## config.mk

```make
export PLATFORM = ihp-sg13g2
export DESIGN_NAME = sdiv32x16
export DESIGN_NICKNAME = d
export VERILOG_FILES = /design/src/rtl/sdiv32x16.sv
export SDC_FILE = /design/constraint.sdc
export NUM_CORES = 1
export LEC_CHECK = 0
export BUFFER_PORTS_ARGS = -buffer_cell sg13g2_buf_2
export CAP_MARGIN = 20
export CORE_ASPECT_RATIO = 0.75
export CORE_MARGIN = 30
export CORE_UTILIZATION = 50
export CTS_CLUSTER_DIAMETER = 50
export DETAILED_ROUTE_END_ITERATION = 8
export HOLD_SLACK_MARGIN = 0.15
export PLACE_DENSITY = 0.71
export SYNTH_ARGS = -nofsm -noshare
export SYNTH_HDL_FRONTEND = slang
export SYNTH_SLANG_ARGS = --single-unit
```

## constraint.sdc

```tcl
create_clock -name nvdla_core_clk -period 2.7 [get_ports nvdla_core_clk]
set_clock_uncertainty 0.05 [all_clocks]
set_input_delay 0.135 -clock nvdla_core_clk [delete_from_list [all_inputs] [get_ports nvdla_core_clk]]
set_output_delay 0.135 -clock nvdla_core_clk [all_outputs]
set_load 0.02 [all_outputs]
```

## src/rtl/sdiv32x16.sv

```systemverilog
`default_nettype none
// ============================================================================
// Module   : sdiv32x16
// Purpose  : Sequential signed divider, DIVIDEND_W / DIVISOR_W bits, using a
//            sign-magnitude radix-2 restoring core. It has valid/ready
//            handshakes on input and output. It produces one quotient bit per
//            cycle, MSB first.
// Revision : 1.0 - initial release
// ============================================================================
module sdiv32x16 #(
    parameter int DIVIDEND_W = 32,
    parameter int DIVISOR_W  = 16
) (
    input  logic                  nvdla_core_clk,
    input  logic                  nvdla_core_rst,
    input  logic                  in_valid,
    output logic                  in_ready,
    input  logic [DIVIDEND_W-1:0] dividend,
    input  logic [DIVISOR_W-1:0]  divisor,
    output logic                  out_valid,
    input  logic                  out_ready,
    output logic [DIVIDEND_W-1:0] quotient,
    output logic [DIVISOR_W-1:0]  remainder,
    output logic                  div_by_zero,
    output logic                  overflow
);

    localparam int CNT_W = $clog2(DIVIDEND_W);

    localparam logic [1:0] S_IDLE = 2'd0;
    localparam logic [1:0] S_BUSY = 2'd1;
    localparam logic [1:0] S_FIX  = 2'd2;
    localparam logic [1:0] S_DONE = 2'd3;

    localparam logic [CNT_W-1:0]      C_CNT_INIT = CNT_W'(DIVIDEND_W - 1);
    localparam logic [DIVIDEND_W-1:0] C_Q_MAX    = {1'b0, {(DIVIDEND_W-1){1'b1}}};
    localparam logic [DIVIDEND_W-1:0] C_Q_MIN    = {1'b1, {(DIVIDEND_W-1){1'b0}}};

    logic [1:0]            r_state;
    logic [CNT_W-1:0]      r_cnt;
    logic                  r_sign_q;
    logic                  r_sign_r;
    logic                  r_dz;
    logic                  r_ov;
    logic [DIVISOR_W-1:0]  r_dvd_lo;
    // The dividend magnitude shifts out of the top of this register while the
    // quotient bits shift in at the bottom, so it holds |q| after the last step.
    logic [DIVIDEND_W-1:0] r_dvd;
    logic [DIVISOR_W-1:0]  r_dsr;
    logic [DIVISOR_W:0]    r_prem;
    logic                  r_out_valid;
    logic [DIVIDEND_W-1:0] r_quotient;
    logic [DIVISOR_W-1:0]  r_remainder;
    logic                  r_div_by_zero;
    logic                  r_overflow;

    logic [DIVIDEND_W-1:0] w_dvd_mag;
    logic [DIVISOR_W-1:0]  w_dsr_mag;
    logic                  w_dz;
    logic                  w_ov;
    logic [DIVISOR_W+1:0]  w_shift;
    logic [DIVISOR_W:0]    w_diff;
    logic                  w_qbit;
    logic [DIVISOR_W:0]    w_prem_nxt;
    logic [DIVIDEND_W-1:0] w_quo_signed;
    logic [DIVISOR_W-1:0]  w_rem_signed;

    // Operand magnitudes and special-case detection at the accept cycle.
    assign w_dvd_mag = dividend[DIVIDEND_W-1] ? (~dividend + 1'b1) : dividend;
    assign w_dsr_mag = divisor[DIVISOR_W-1]   ? (~divisor + 1'b1)  : divisor;
    assign w_dz      = (divisor == '0);
    assign w_ov      = (dividend == C_Q_MIN) && (divisor == '1);

    // The partial remainder is always below the divisor magnitude. Because of
    // that, the shifted value fits in DIVISOR_W+1 bits and the 17-bit difference
    // is exact whenever the trial succeeds.
    assign w_shift    = {r_prem, r_dvd[DIVIDEND_W-1]};
    assign w_qbit     = (w_shift >= {2'b00, r_dsr});
    assign w_diff     = w_shift[DIVISOR_W:0] - {1'b0, r_dsr};
    assign w_prem_nxt = w_qbit ? w_diff : w_shift[DIVISOR_W:0];

    // Sign application on the unsigned core results.
    assign w_quo_signed = r_sign_q ? (~r_dvd + 1'b1) : r_dvd;
    assign w_rem_signed = r_sign_r ? (~r_prem[DIVISOR_W-1:0] + 1'b1)
                                   : r_prem[DIVISOR_W-1:0];

    // The input side is ready only in IDLE and never while reset is asserted.
    assign in_ready    = (r_state == S_IDLE) && !nvdla_core_rst;
    assign out_valid   = r_out_valid;
    assign quotient    = r_quotient;
    assign remainder   = r_remainder;
    assign div_by_zero = r_div_by_zero;
    assign overflow    = r_overflow;

    // Control FSM with the datapath registers and the registered outputs.
    always_ff @(posedge nvdla_core_clk) begin
        if (nvdla_core_rst) begin
            r_state       <= S_IDLE;
            r_cnt         <= '0;
            r_sign_q      <= 1'b0;
            r_sign_r      <= 1'b0;
            r_dz          <= 1'b0;
            r_ov          <= 1'b0;
            r_dvd_lo      <= '0;
            r_dvd         <= '0;
            r_dsr         <= '0;
            r_prem        <= '0;
            r_out_valid   <= 1'b0;
            r_quotient    <= '0;
            r_remainder   <= '0;
            r_div_by_zero <= 1'b0;
            r_overflow    <= 1'b0;
        end else begin
            case (r_state)
                S_IDLE: begin
                    if (in_valid) begin
                        r_sign_q <= dividend[DIVIDEND_W-1] ^ divisor[DIVISOR_W-1];
                        r_sign_r <= dividend[DIVIDEND_W-1];
                        r_dz     <= w_dz;
                        r_ov     <= w_ov;
                        r_dvd_lo <= dividend[DIVISOR_W-1:0];
                        r_dvd    <= w_dvd_mag;
                        r_dsr    <= w_dsr_mag;
                        r_prem   <= '0;
                        r_cnt    <= C_CNT_INIT;
                        r_state  <= S_BUSY;
                    end
                end
                S_BUSY: begin
                    // Special cases still run every step so that latency stays uniform.
                    r_prem <= w_prem_nxt;
                    r_dvd  <= {r_dvd[DIVIDEND_W-2:0], w_qbit};
                    if (r_cnt == '0) begin
                        r_state <= S_FIX;
                    end else begin
                        r_cnt <= r_cnt - 1'b1;
                    end
                end
                S_FIX: begin
                    // Divide-by-zero takes precedence over the single overflow pair.
                    if (r_dz) begin
                        r_quotient    <= r_sign_r ? C_Q_MIN : C_Q_MAX;
                        r_remainder   <= r_dvd_lo;
                        r_div_by_zero <= 1'b1;
                        r_overflow    <= 1'b0;
                    end else if (r_ov) begin
                        r_quotient    <= C_Q_MAX;
                        r_remainder   <= '0;
                        r_div_by_zero <= 1'b0;
                        r_overflow    <= 1'b1;
                    end else begin
                        r_quotient    <= w_quo_signed;
                        r_remainder   <= w_rem_signed;
                        r_div_by_zero <= 1'b0;
                        r_overflow    <= 1'b0;
                    end
                    r_out_valid <= 1'b1;
                    r_state     <= S_DONE;
                end
                S_DONE: begin
                    if (out_ready) begin
                        r_out_valid <= 1'b0;
                        r_state     <= S_IDLE;
                    end
                end
                default: begin
                    r_state <= S_IDLE;
                end
            endcase
        end
    end

endmodule
`default_nettype wire

```

## ihp-sg13g2_excerpts/config.mk

```make
# From ihp-sg13g2/config.mk (excerpt)
# A value set with ?= is a default, which the design's own settings replace.
export DONT_USE_CELLS += \
sg13g2_lgcp_1 \
sg13g2_sighold \
sg13g2_slgcp_1 \
sg13g2_dfrbp_2
export IO_PLACER_V ?= Metal2
export IO_PLACER_H ?= Metal3
export CORE_MARGIN ?= 17.5
export PLACE_DENSITY ?= 0.65
export MIN_ROUTING_LAYER    ?= Metal2
export MAX_ROUTING_LAYER    ?= Metal5
```

## ihp-sg13g2_excerpts/tech.lef

```lef
# From ihp-sg13g2/lef/sg13g2_tech.lef (excerpt)
LAYER Metal2
  TYPE ROUTING ;
  DIRECTION VERTICAL ;
  PITCH 0.48 ;
  WIDTH 0.20 ;
END Metal2
LAYER Metal3
  TYPE ROUTING ;
  DIRECTION HORIZONTAL ;
  PITCH 0.42 ;
  WIDTH 0.20 ;
END Metal3
LAYER Metal4
  TYPE ROUTING ;
  DIRECTION VERTICAL ;
  PITCH 0.48 ;
  WIDTH 0.20 ;
END Metal4
LAYER Metal5
  TYPE ROUTING ;
  DIRECTION HORIZONTAL ;
  PITCH 0.42 ;
  WIDTH 0.20 ;
END Metal5
# From ihp-sg13g2/lef/sg13g2_stdcell.lef (excerpt)
SITE CoreSite
  CLASS CORE ;
  SIZE 0.48 BY 3.78 ;
END CoreSite
```

## ihp-sg13g2_excerpts/setRC.tcl

```tcl
# From ihp-sg13g2/setRC.tcl (excerpt)
# Resistance in kohm and capacitance in pF, per um of wire. Final timing uses extracted values instead.
set_layer_rc -layer Metal2 -resistance 2.53519E-03 -capacitance 1.69121E-04
set_layer_rc -layer Metal3 -resistance 1.54329E-03 -capacitance 1.82832E-04
set_layer_rc -layer Metal4 -resistance 6.31424E-04 -capacitance 1.66454E-04
set_layer_rc -layer Metal5 -resistance 6.84051E-04 -capacitance 8.57431E-05
set_wire_rc -signal -resistance 2.07259E-03 -capacitance 1.73072E-04
set_wire_rc -clock -resistance 2.48603E-03 -capacitance 1.44812E-04
```

## ihp-sg13g2_excerpts/cells.lib

```liberty
/* Parts of the Liberty data used for synthesis and timing (excerpt, values as in the source). It
   holds, for a selection of cell families, the type with the most total area after synthesis of run
   1. It also covers part of the worst setup path after synthesis of run 1. Some of that path's arcs
   have their delay table, with only the index points near the path's slews and loads. Of an arc's
   conditions, only those that set its delay on the path are kept. Everything else is left out. */
/* ihp-sg13g2/lib/sg13g2_stdcell_typ_1p20V_25C.lib */
library (sg13g2_stdcell_typ_1p20V_25C) {
  delay_model : table_lookup;
  capacitive_load_unit (1,pf);
  leakage_power_unit : "1pW";
  time_unit : "1ns";
  voltage_unit : "1V";
  nom_temperature : 25;
  nom_voltage : 1.2;
  operating_conditions (sg13g2_stdcell_typ_1p20V_25C) {
    process : 1;
    temperature : 25;
    voltage : 1.2;
  }
  lu_table_template (TIMING_DELAY_7x7ds1) {
    variable_1 : input_net_transition;
    variable_2 : total_output_net_capacitance;
  }
  cell (sg13g2_a21oi_1) {
    area : 9.072;
    cell_leakage_power : 114.477;
    pin (Y) {
      direction : "output";
      function : "!((A1*A2)+B1)";
      max_capacitance : 0.3;
    }
    pin (A1) {
      direction : "input";
      capacitance : 0.00301392;
    }
    pin (A2) {
      direction : "input";
      capacitance : 0.00304949;
    }
    pin (B1) {
      direction : "input";
      capacitance : 0.00287829;
    }
  }
  cell (sg13g2_dfrbpq_1) {
    area : 48.9888;
    cell_leakage_power : 510.516;
    pin (Q) {
      direction : "output";
      function : "IQ";
      max_capacitance : 0.3;
    }
    pin (CLK) {
      direction : "input";
      capacitance : 0.00276968;
    }
    pin (D) {
      direction : "input";
      capacitance : 0.00141962;
    }
    pin (RESET_B) {
      direction : "input";
      capacitance : 0.00508666;
    }
    ff (IQ,IQN) {
      clear : "RESET_B'";
      clocked_on : "CLK";
      next_state : "D";
    }
  }
  cell (sg13g2_nand2_1) {
    area : 7.2576;
    cell_leakage_power : 81.2456;
    pin (Y) {
      direction : "output";
      function : "!(A*B)";
      max_capacitance : 0.3;
    }
    pin (A) {
      direction : "input";
      capacitance : 0.00288593;
    }
    pin (B) {
      direction : "input";
      capacitance : 0.00297812;
    }
  }
  cell (sg13g2_nor2b_2) {
    area : 12.7008;
    pin (Y) {
      direction : "output";
      function : "!(A+!B_N)";
      max_capacitance : 0.6;
      timing () {
        related_pin : "A";
        timing_sense : negative_unate;
        timing_type : combinational;
        cell_rise (TIMING_DELAY_7x7ds1) {
          index_1 ("0.0186, 0.0966, 0.174");
          index_2 ("0.001, 0.0468");
          values ( \
            "0.0307219, 0.166918", \
            "0.0513053, 0.202243", \
            "0.0617032, 0.235822" \
          );
        }
      }
    }
    pin (A) {
      direction : "input";
      capacitance : 0.00567165;
    }
    pin (B_N) {
      direction : "input";
      capacitance : 0.00268047;
    }
  }
  cell (sg13g2_o21ai_1) {
    area : 9.072;
    cell_leakage_power : 126.64;
    pin (Y) {
      direction : "output";
      function : "!((A1+A2)*B1)";
      max_capacitance : 0.3;
      timing () {
        related_pin : "A2";
        timing_sense : negative_unate;
        timing_type : combinational;
        cell_rise (TIMING_DELAY_7x7ds1) {
          index_1 ("0.0186, 0.0966");
          index_2 ("0.001, 0.0234");
          values ( \
            "0.0584838, 0.216364", \
            "0.0878974, 0.251992" \
          );
        }
      }
    }
    pin (A1) {
      direction : "input";
      capacitance : 0.00337155;
    }
    pin (A2) {
      direction : "input";
      capacitance : 0.0033406;
    }
    pin (B1) {
      direction : "input";
      capacitance : 0.00320963;
    }
  }
  cell (sg13g2_or3_1) {
    area : 12.7008;
    pin (X) {
      direction : "output";
      function : "(A+B+C)";
      max_capacitance : 0.3;
      timing () {
        related_pin : "C";
        timing_sense : positive_unate;
        timing_type : combinational;
        cell_fall (TIMING_DELAY_7x7ds1) {
          index_1 ("0.0186, 0.0966");
          index_2 ("0.001, 0.0234, 0.039");
          values ( \
            "0.11264, 0.18736, 0.225768", \
            "0.141305, 0.216676, 0.254781" \
          );
        }
      }
    }
    pin (A) {
      direction : "input";
      capacitance : 0.00259423;
    }
    pin (B) {
      direction : "input";
      capacitance : 0.00252763;
    }
    pin (C) {
      direction : "input";
      capacitance : 0.00240308;
    }
  }
  cell (sg13g2_xnor2_1) {
    area : 14.5152;
    cell_leakage_power : 194.767;
    pin (Y) {
      direction : "output";
      function : "!(A^B)";
      max_capacitance : 0.3;
    }
    pin (A) {
      direction : "input";
      capacitance : 0.00562179;
    }
    pin (B) {
      direction : "input";
      capacitance : 0.00508831;
    }
  }
  cell (sg13g2_xor2_1) {
    area : 14.5152;
    pin (X) {
      direction : "output";
      function : "(A^B)";
      max_capacitance : 0.3;
      timing () {
        related_pin : "B";
        timing_sense : positive_unate;
        timing_type : combinational;
        when : "!A";
        cell_rise (TIMING_DELAY_7x7ds1) {
          index_1 ("0.0186, 0.0966");
          index_2 ("0.001, 0.0234, 0.039");
          values ( \
            "0.0748588, 0.203347, 0.292217", \
            "0.106176, 0.236836, 0.326459" \
          );
        }
      }
    }
    pin (A) {
      direction : "input";
      capacitance : 0.00574527;
    }
    pin (B) {
      direction : "input";
      capacitance : 0.00513561;
    }
  }
}
```

Use of the excerpt's cells after synthesis of run 1
{"cell_type": "dfrbpq_1", "count": 143, "total_area_um2": 7005.4}
{"cell_type": "nand2_1", "count": 159, "total_area_um2": 1154.0}
{"cell_type": "xnor2_1", "count": 69, "total_area_um2": 1001.5}
{"cell_type": "o21ai_1", "count": 93, "total_area_um2": 843.7}
{"cell_type": "a21oi_1", "count": 91, "total_area_um2": 825.6}
{"cell_type": "xor2_1", "count": 48, "total_area_um2": 696.7}
{"cell_type": "or3_1", "count": 6, "total_area_um2": 76.2}
{"cell_type": "nor2b_2", "count": 1, "total_area_um2": 12.7}
{"cell_type": "types not in the excerpt (25)", "count": 528, "total_area_um2": 4796.8}
{"cell_type": "total", "count": 1138, "total_area_um2": 16412.6}

Worst setup path after synthesis of run 1, arc by arc
Ideal clock, no wire load.
{"block": "synth_launch", "kind": "input to register", "input_arrival_ns": 0.1350}
{"cell_type": "or4_1", "pins": "A->X", "edges": "fall->fall", "in_slew_ns": 0.0000, "load_pF": 0.0036, "cell_delay_ns": 0.1900}
{"cell_type": "buf_4", "pins": "A->X", "edges": "fall->fall", "in_slew_ns": 0.0438, "load_pF": 0.0140, "cell_delay_ns": 0.0836}
{"cell_type": "nor4_2", "pins": "C->Y", "edges": "fall->rise", "in_slew_ns": 0.0266, "load_pF": 0.0123, "cell_delay_ns": 0.1619}
{"cell_type": "nand4_1", "pins": "B->Y", "edges": "rise->fall", "in_slew_ns": 0.1642, "load_pF": 0.0106, "cell_delay_ns": 0.1966}
{"cell_type": "nor2b_2", "pins": "A->Y", "edges": "fall->rise", "in_slew_ns": 0.1633, "load_pF": 0.0172, "cell_delay_ns": 0.1206}
{"cell_type": "nand3b_1", "pins": "B->Y", "edges": "rise->fall", "in_slew_ns": 0.1083, "load_pF": 0.0118, "cell_delay_ns": 0.1544}
{"cell_type": "or3_2", "pins": "B->X", "edges": "fall->fall", "in_slew_ns": 0.1287, "load_pF": 0.0083, "cell_delay_ns": 0.2154}
{"cell_type": "or3_1", "pins": "C->X", "edges": "fall->fall", "in_slew_ns": 0.0499, "load_pF": 0.0036, "cell_delay_ns": 0.1327}
{"cell_type": "buf_4", "pins": "A->X", "edges": "fall->fall", "in_slew_ns": 0.0361, "load_pF": 0.0149, "cell_delay_ns": 0.0805}
{"cell_type": "o21ai_1", "pins": "A2->Y", "edges": "fall->rise", "in_slew_ns": 0.0271, "load_pF": 0.0052, "cell_delay_ns": 0.0915}
{"cell_type": "xor2_1", "pins": "B->X", "edges": "rise->rise", "in_slew_ns": 0.0893, "load_pF": 0.0031, "cell_delay_ns": 0.1155}
{"cell_type": "a21oi_1", "pins": "A2->Y", "edges": "rise->fall", "in_slew_ns": 0.0539, "load_pF": 0.0014, "cell_delay_ns": 0.0586}
{"block": "synth_path_end", "arrival_ns": 1.7363, "required_time_ns": 2.5217, "path_slack_ns": 0.7854}

==> flow_summary.yaml, run 1 <==
status:
  status: "finished with violations"
  violations: "max-fanout violations"
sta:
  drv_slew: 0
  fin_crit_sh: 0.949
  drv_fanout: 1
  finalHoldViolCount: 0
  finalSetupViolations: 0
  min_period_ns: 2.56
  relSlewSlack: 0.833
  worstMarginPinSlew_ns: 0.419
  fin_tns_setup_ns: 0
  fmax_ghz: 0.390
  rsz0062_at_grt: "no"
floorplanning:
  die_w_um: 269
  std_cell_rows: 41
  ios: 104
  die_area_um2: 58400
  initial_core_util: 0.507
  core_um2: 32400
  die_h_um: 217
  n_tap_cell: 0
routing:
  routed_wl_um: 37200
  wl_per_cell_um: 24.7
  ant_nets: 0
  drc: 0
  drt-initial-drc-count: 455
  num_vias: 8618
  drtPass1Iterations: 5
  via_per_inst: 5.71
cts:
  cts_buffer_depth: 3
  clockRootBuffer: "buf_8"
  cts_sinks: 143
  htree_levels: 5
  numCtsBuffers: 49
  cts_tree: "built"
  clk_latency_ns: 0.38
  clk_pin_slew_worst_paths_ns: 0.03
  cts_resized: 0
power:
  peakVddDrop_v: 0.00963
  p_total_uw: 7630
  power.density_nw_per_um2: 363
  p_leak_uw: 0.837
cells_and_area:
  final_nets: 1548
  antenna_cells: 0
  syn_to_final_growth_pct: 27.9
  drive_gt1_frac: 0.108
  mostFrequentLayoutCell: "nand2_1"
  mostFrequentLayoutCells: "nand2_1, dfrbpq_1, tiehi, buf_2, buf_1"
placed_design:
  gp_congestion: 0.525
  dp_hpwl_um: 28900
  portBuffers: 103
flow_run:
  cap_violations: 0
worst_setup_path:
  required_ns: 2.90
  critPathMaxFanout: 6
  worstReg2RegStart: "r_dvd[0]"
  slowest_stage: "dlygate4sd3_1"
  timing.rr.end: "quotient[30]"
  cp.arrival_ns: 2.76
  crit_path_start_kind: "primary input"
  r2r_setup_slack_ns: 0.46
  worstPathCellList: "dlygate4sd3_1, buf_2, or4_1, nor4_2, nand4_1, buf_2, nor2b_2, nand3b_1, or3_2, or3_1, o21ai_1, xor2_1, dlygate4sd3_1, a21oi_1"
  max_stage_delay_ns: 0.38
  rr_worst_depth: 10
  end_kind: "flop"
  cp_top_family: "simple AND/OR/NAND/NOR gates"
  critPathKind: "primary input to flop"
  path_buf_inv: 4
global_routing:
  grt_start_max_net_pins: 17
  grtUsageTotal: 0.0831
  globalRoute.totalOverflow: 0
  antenna_found_initial: 0
  grt_pass1_wl_um: 57700
  grt_pass1_vias: 8945
yosys:
  ys_warn_count: 1
  syn_area_per_cell_um2: 14.4
  synth_cell_type_count: 33
  seq_area_frac_synth: 0.427
  syn_inst: 1138
  synth_seq_cells: 143
  synth_ff_type: "dfrbpq_1"
  netlist_area_um2: 16400
worst_hold_path:
  min_delay_worst_endpoint: "quotient[29]"
  whs_path_depth: 2
  hold_class: "flop to flop"
  hold_start: "quotient[29]"
-- area by class of cell --
cell class | instances | area (um^2)
inverters | 33 | 180
clock buffers | 49 | 1500
tie cells | 143 | 1040
flip-flops and latches | 143 | 7010
clock inverters | 15 | 81.6
repair buffers | 272 | 2770
fillers | 1693 | 11400
multi-input cells | 854 | 8420
-- worst max path at each step --
stage                startpoint         to  slack (ns)  cells after the start
floorplan           dividend[0]  r_dvd[30]        0.79                     12
global placement    dividend[0]  r_dvd[29]        0.55                     11
detailed placement  dividend[0]  r_dvd[29]        0.39                     11
CTS                 dividend[0]  r_dvd[30]        0.06                     13
global route        dividend[0]  r_dvd[30]        0.04                     14
finish              dividend[0]  r_dvd[30]        0.14                     14
-- sequential cells by signal, summed over array words and instances (netlist names) --
register	flops
quotient	32
r_dvd	32
r_prem	17
r_dsr	16
r_dvd_lo	16
remainder	16
r_cnt	5
r_state	2
div_by_zero	1
out_valid	1
overflow	1
r_dz	1
r_ov	1
r_sign_q	1
r_sign_r	1
-- per-stage QoR --
step	area [um^2]	hold WS, ns	setup WS [ns]	utilization	cells
final	21000	0.247	0.139	0.649	1509
after global routing	21000	0.241	0.0409	0.649	1509
after CTS	21000	0.227	0.0602	0.648	1506
after detailed placement	18300	0.244	0.386	0.565	1375
after global placement	18300	0.239	0.552	0.565	1375
after floorplan	17400	0.191	0.785	-	1280
-- cell families (layout without fill, tap and decap cells) --
| group | after synthesis | in the layout | share of synthesized area |
|---|---|---|---|
| AO/OA/AOI/OAI | 276 | 276 | 0.169 |
| XOR/XNOR | 117 | 117 | 0.103 |
| buffers and inverters | 140 | 369 | 0.0599 |
| flip-flops | 143 | 143 | 0.427 |
| multiplexers | 2 | 2 | 0.00221 |
| other | 1 | 143 | 0.000442 |
| AND/OR/NAND/NOR | 459 | 459 | 0.238 |
-- routing by layer --
metal	global-route usage	wire [um]	vias to the layer above
Metal4	0.00117	939	12
Metal3	0.147	17800	169
Metal2	0.188	18400	3865
Metal5	0	76	-
Metal1	-	-	4572
-- timing repair --
| item | in CTS | in global routing |
|---|---|---|
| hold buffers | 67 | 0 |
| endpoints found under the hold margin | 84 | 0 |
| endpoints found under the setup margin | 0 | 2 |
| setup buffers | 0 | 3 |
-- where the power goes --
| group | internal (uW) | switching (uW) |
|---|---|---|
| sequential | 3180 | 176 |
| clock | 1770 | 802 |
| combinational | 721 | 976 |
| total | 5680 | 1950 |
-- cell usage after synthesis (4+ instances only) --
master,count,area (um^2)
nor4_1,10,109
or3_1,6,76.2
nor3_1,50,454
dfrbpq_1,143,7010
xor2_1,48,697
inv_1,33,180
or4_1,7,102
or2_2,4,43.5
and2_1,6,54.4
nand3b_1,8,102
xnor2_1,69,1000
a22oi_1,60,651
a21oi_1,91,826
nand4_1,8,87.1
nor2b_1,37,336
buf_1,101,733
o21ai_1,93,844
a21o_1,6,76.2
nand3_1,16,145
nand2b_1,31,281
or2_1,15,136
a221oi_1,26,377
nand2_1,159,1150
nor2_1,92,668
-- tightest hold or removal path: stages, from the launching register on --
cell and delay, ns:
dfrbpq_1 0.17, nand2_1 0.03, a21oi_1 0.05
(Power assumes the default switching activity.)
==> inputs of run 2 (changes only) <==
--- a/config.mk
+++ b/config.mk
@@ -5,12 +5,14 @@
 export SDC_FILE = /design/constraint.sdc
 export NUM_CORES = 1
 export LEC_CHECK = 0
+export ABC_AREA = 1
 export BUFFER_PORTS_ARGS = -buffer_cell sg13g2_buf_2
 export CAP_MARGIN = 20
 export CORE_ASPECT_RATIO = 0.75
 export CORE_MARGIN = 30
 export CORE_UTILIZATION = 50
 export CTS_CLUSTER_DIAMETER = 50
+export CTS_CLUSTER_SIZE = 4
 export DETAILED_ROUTE_END_ITERATION = 8
 export HOLD_SLACK_MARGIN = 0.15
 export PLACE_DENSITY = 0.71
==> run 2 against run 1 <==
Against the previous run:
- the run still ends with max-fanout violations unresolved
- total power is essentially flat
- register-to-register slack lost 0.36 ns
- combinational power grew 2%
- design area grew 0.38%
- hold slack got worse by 0.071 ns
- non-clock buffer count rose by 33
- sequential power is essentially flat
- flip-flop and latch count unchanged
- sequential share of layout area shrank 0.11 points
- first-iteration DRC count increased by 4.2%
- count of clock-buffer cells in the layout unchanged
- core utilization up 1.0 points
- largest power group unchanged
- highest routed layer is now Metal4
==> flow_summary.yaml, run 2 <==
worst_setup_path:
  critPathLaunch: "dividend[2]"
  worstReg2RegStart: "r_dvd[0]"
  cp.arrival_ns: 2.87
  crit_path_start_kind: "primary input"
  critPathKind: "primary input to flop"
  rr_worst_depth: 21
  timing.rr.end: "quotient[28]"
  required_ns: 2.89
  critPathMaxFanout: 4
  cp-endpoint: "r_dvd[11]"
  end_kind: "flop"
  r2r_setup_slack_ns: 0.10
cells_and_area:
  antenna_cells: 0
  syn_to_final_growth_pct: 31.1
  mostFrequentLayoutCells: "a21oi_1, nand2_1, o21ai_1, tiehi, dfrbpq_1"
  mostFrequentLayoutCell: "a21oi_1"
  fillCellCount: 1662
  drive_gt1_frac: 0.112
  fin_area_um2: 21100
  final_cells: 1610
  final_nets: 1649
global_routing:
  antenna_found_initial: 0
  grtUsageTotal: 0.0837
  grt_pass1_vias: 8966
  globalRoute.totalOverflow: 0
  grt_start_max_net_pins: 17
  grt_pass1_wl_um: 57100
sta:
  fmax_ghz: 0.373
  rsz0062_at_grt: "yes"
  drv_fanout: 1
  drv_slew: 0
  fin_tns_setup_ns: 0
  fin_crit_sh: 0.993
  relSlewSlack: 0.845
  finalSetupViolations: 0
  min_period_ns: 2.68
  finalHoldViolCount: 0
  hold_slack_ns: 0.176
  worstMarginPinSlew_ns: 0.390
routing:
  num_vias: 9001
  via_per_inst: 5.59
  routed_wl_um: 37200
  drt-initial-drc-count: 474
  drtPass1Iterations: 5
  wl_per_cell_um: 23.1
  ant_nets: 0
  drc: 0
power:
  pwr-share-clk: 0.336
  p_leak_uw: 0.802
  combPwrFrac: 0.228
  power.density_nw_per_um2: 362
  p_sw_uw: 2000
  p_sw_frac: 0.262
  p_total_uw: 7630
  peakVddDrop_v: 0.00463
  intPower_uw: 5630
  pwr-share-seq: 0.436
worst_hold_path:
  hold_class: "primary input to flop"
  hold_start: "divisor[15]"
placed_design:
  dp_hpwl_um: 28100
  gp_congestion: 0.533
  placedInstanceArea_um2: 18100
  dpl.cell_count: 1442
  portBuffers: 103
yosys:
  yosysMostFrequentCell: "a21oi_1"
  synth_cell_type_count: 29
  synth_seq_cells: 143
  yosys-top-cells-count: "a21oi_1, nand2_1, o21ai_1, dfrbpq_1, inv_1"
  yosysTopAreaCell: "dfrbpq_1"
  netlist_area_um2: 16100
  syn_area_per_cell_um2: 13.6
  seq_area_frac_synth: 0.436
  ys_warn_count: 1
  synth_top_cell_area_share: 0.436
  syn_inst: 1180
  synth_ff_type: "dfrbpq_1"
  ys_top_cells_by_area: "dfrbpq_1, a21oi_1, o21ai_1"
floorplanning:
  n_tap_cell: 0
  core_um2: 32000
  ios: 104
  die_area_um2: 57500
  die_h_um: 215
  initial_core_util: 0.503
  std_cell_rows: 41
  die_w_um: 267
cts:
  clk_latency_ns: 0.38
  clk_pin_slew_worst_paths_ns: 0.02
  cts_buffer_depth: 3
  numCtsBuffers: 49
  cts_tree: "built"
  htree_levels: 5
  cts_sinks: 143
  clockRootBuffer: "buf_8"
flow_run:
  cap_violations: 0
status:
  violations: "max-fanout violations"
  status: "finished with violations"
-- run 2: cell count changes in the layout (fill, tap and decap cells not counted), sizes merged, moves of 15 or more --
| cell | previous run | this run |
|---|---|---|
| nor2 | 92 | 75 |
| or2 | 19 | 0 |
| a221oi | 26 | 3 |
| nand2 | 159 | 191 |
| o21ai | 93 | 157 |
| nand3 | 16 | 50 |
| xor2 | 48 | 11 |
| inv | 48 | 121 |
| nor3 | 50 | 20 |
| a21oi | 91 | 198 |
| a22oi | 60 | 22 |
| nor2b | 38 | 7 |
| buf | 254 | 291 |
| nand2b | 31 | 16 |
-- run 2: worst max-delay path: stages --
cell	delay, ns
dlygate4sd3_1	0.36
buf_2	0.08
inv_1	0.09
nand4_1	0.22
nor3_2	0.16
nand4_1	0.21
buf_1	0.12
buf_1	0.08
buf_1	0.08
buf_1	0.07
buf_1	0.07
buf_1	0.06
buf_1	0.06
buf_1	0.06
buf_1	0.06
buf_1	0.07
buf_1	0.07
buf_1	0.07
buf_1	0.06
buf_1	0.06
buf_1	0.07
buf_1	0.06
buf_1	0.07
buf_1	0.08
o21ai_1	0.10
xnor2_1	0.11
o21ai_1	0.08
a21oi_1	0.07
-- run 2: worst min-delay path by stage --
stage	depth (start not counted)	slack (ns)	end
finish	4	0.18	r_dsr[15]
global placement	2	0.23	r_dvd_lo[11]
CTS	4	0.16	r_dsr[15]
detailed placement	2	0.23	r_dvd_lo[11]
floorplan	2	0.20	r_dvd_lo[14]
global route	7	0.19	r_dvd[4]
-- run 2: cell families after synthesis --
family / synth area share
and+or+nand+nor: 0.200
AOI/OAI and AO/OA: 0.224
buffers and inverters: 0.0750
DFF: 0.436
xor gates and xnor gates: 0.0650
other: 0.000451
-- run 2: stage by stage --
step,setup slack (ns),util
finish,0.0176,0.659
floorplan,0.474,-
global route,-0.145,0.659
detailed placement,-0.0181,0.567
CTS,0.00685,0.648
global placement,0.212,0.567
-- run 2: final cells by class --
class,instances,area [um^2],share of cell area
Sequential cell,143,7010,0.333
Inverter,106,581,0.0275
Multi-Input combinational cell,849,7870,0.374
Clock inverter,15,81.6,0.00387
Clock buffer,49,1500,0.0714
Tie cell,143,1040,0.0492
Timing Repair Buffer,305,2990,0.142
-- run 2: power groups by stage --
stage          registers, uW  logic [uW]  clock network [uW]
3_5_place_dp            3350        1590                   0
6_report                3330        1740                2560
4_1_cts                 3330        1670                2580
5_1_grt                 3350        1940                2690
2_1_floorplan           3280        1260                   0
3_3_place_gp            3340        1550                   0
-- run 2: what timing repair did --
action | in CTS | in global routing
setup buffers | 0 | 41
resized for setup | 0 | 8
endpoints found under the setup margin | 0 | 23
hold buffers | 63 | 0
endpoints found under the hold margin | 86 | 0
-- run 2: layer usage --
layer | vias to the layer above | share of wire | track usage | wire [um]
Metal5 | - | 0 | 0 | 0
Metal4 | 0 | 0.033 | 0.000766 | 1220
Metal3 | 219 | 0.47 | 0.145 | 17300
Metal2 | 4016 | 0.50 | 0.195 | 18700
Metal1 | 4766 | - | - | -
==> inputs of run 3 (changes only) <==
--- a/config.mk
+++ b/config.mk
@@ -16,6 +16,7 @@
 export DETAILED_ROUTE_END_ITERATION = 8
 export HOLD_SLACK_MARGIN = 0.15
 export PLACE_DENSITY = 0.71
+export SETUP_SLACK_MARGIN = 0.1
 export SYNTH_ARGS = -nofsm -noshare
 export SYNTH_HDL_FRONTEND = slang
 export SYNTH_SLANG_ARGS = --single-unit
==> run 3 against run 2 <==
Against the previous run:
- the run still ends with max-fanout violations unresolved
- highest routed layer is now Metal5
- critical endpoint is now quotient[28]
- cell count down 1.1%
- register-to-register slack about the same
- sequential share of layout area up 0.17 points
==> flow_summary.yaml, run 3 (synthesis gave the netlist of run 2 again) <==
power:
  pwr-share-seq: 0.436
  pwr-share-clk: 0.335
  peakVddDrop_v: 0.00466
  p_leak_uw: 0.807
  combPwrFrac: 0.229
  p_sw_frac: 0.262
  intPower_uw: 5630
  p_sw_uw: 2000
  power.density_nw_per_um2: 364
placed_design:
  dp_hpwl_um: 28100
  dpl.cell_count: 1442
  placedInstanceArea_um2: 18100
  portBuffers: 103
  gp_congestion: 0.533
worst_setup_path:
  crit_path_start_kind: "flop"
  critPathKind: "flop to flop"
  cp.arrival_ns: 2.78
  end_kind: "flop"
  worstReg2RegStart: "r_dvd[0]"
  required_ns: 2.89
  critPathLaunch: "r_dvd[0]"
  critPathMaxFanout: 7
floorplanning:
  std_cell_rows: 41
  die_w_um: 267
  ios: 104
  die_area_um2: 57500
  initial_core_util: 0.503
  core_um2: 32000
  n_tap_cell: 0
  die_h_um: 215
cells_and_area:
  final_nets: 1632
  multi_input_area_um2: 7870
  ff_latch_area_um2: 7010
  antenna_cells: 0
  mostFrequentLayoutCells: "a21oi_1, nand2_1, o21ai_1, tiehi, dfrbpq_1"
  fin_area_um2: 21000
  syn_to_final_growth_pct: 30.4
  final_cells: 1593
  fillCellCount: 1678
  mostFrequentLayoutCell: "a21oi_1"
  drive_gt1_frac: 0.114
  fin_util: 0.656
sta:
  min_period_ns: 2.59
  drv_slew: 0
  hold_slack_ns: 0.178
  drv_fanout: 1
  fin_tns_setup_ns: 0
  rsz0062_at_grt: "yes"
  fmax_ghz: 0.386
  finalHoldViolCount: 0
  relSlewSlack: 0.835
  worstMarginPinSlew_ns: 0.413
  finalSetupViolations: 0
  fin_crit_sh: 0.959
routing:
  ant_nets: 0
  wl_metal4_um: 1110
  drtPass1Iterations: 5
  wl_per_cell_um: 23.3
  wl_metal2_um: 18600
  num_vias: 8922
  drt-initial-drc-count: 506
  drc: 0
  metal3_length_um: 17400
  via_per_inst: 5.60
  routed_wl_um: 37100
status:
  violations: "max-fanout violations"
  status: "finished with violations"
global_routing:
  grt_start_max_net_pins: 17
  antenna_found_initial: 0
  grt_pass1_vias: 8992
  globalRoute.totalOverflow: 0
  grt_pass1_wl_um: 57500
  grtUsageTotal: 0.0843
cts:
  clk_latency_ns: 0.38
  clockRootBuffer: "buf_8"
  cts_buffer_depth: 3
  cts_tree: "built"
  clk_pin_slew_worst_paths_ns: 0.03
  htree_levels: 5
  cts_sinks: 143
  numCtsBuffers: 49
flow_run:
  cap_violations: 0
worst_hold_path:
  hold_class: "primary input to flop"
  hold_start: "divisor[15]"
run 3: per-stage QoR:
stage	setup slack [ns]	total power, uW
finish	0.111	7640
global route	-0.0866	7980
CTS	0.105	7580
detailed placement	-0.0181	4940
global placement	0.212	4890
floorplan	0.474	4530
run 3: final timing paths:
| check | to | slack [ns] | cells past startpoint |
|---|---|---|---|
| setup / recovery | quotient[28] | 0.11 | 21 |
| hold / removal | r_dsr[15] | 0.18 | 4 |
| setup reg to reg | quotient[28] | 0.11 | 21 |
| hold reg to reg | r_dvd_lo[10] | 0.24 | 2 |
run 3: worst max-delay path, cell delays in order, from the launching register on:
cell	delay (ns)
dfrbpq_2	0.20
nor2_2	0.07
nand3_1	0.13
nor2_2	0.12
nand2_2	0.08
nor2_2	0.09
nand3_1	0.15
nor2_2	0.12
nand2_2	0.11
nor2b_2	0.10
nand2_2	0.07
nor2_2	0.10
nand3_1	0.16
nor3_2	0.14
nand3_1	0.18
nor2_2	0.12
nand2_2	0.06
nand2_2	0.07
nand2_2	0.06
xnor2_1	0.10
o21ai_1	0.10
a21oi_1	0.08
run 3: per-layer routing:
| layer | track usage | share of wire |
|---|---|---|
| Metal2 | 0.197 | 0.50 |
| Metal3 | 0.145 | 0.47 |
| Metal4 | 0.000766 | 0.030 |
| Metal5 | 0 | 0.0012 |
run 3: layout make-up:
cell class / count / share of cell area
clock buffers: 49 / 0.0717
tie cells: 143 / 0.0495
multi-input cells: 849 / 0.375
clock inverters: 15 / 0.00389
inverters: 106 / 0.0278
flip-flops and latches: 143 / 0.334
repair buffers: 288 / 0.138
run 3: repair_timing:
action / 4_1_cts / 5_1_grt
pin swaps: 1 / 14
gates resized for setup: 0 / 10
hold endpoints to repair: 86 / 0
setup buffers: 1 / 20
hold buffers: 66 / 0
setup endpoints to repair: 1 / 25
run 3: power groups by stage:
stage / Clock, uW / Sequential, uW / Combinational (uW)
floorplan: 0 / 3280 / 1260
global placement: 0 / 3340 / 1550
detailed placement: 0 / 3350 / 1590
CTS: 2580 / 3330 / 1680
global route: 2690 / 3350 / 1950
finish: 2560 / 3330 / 1750
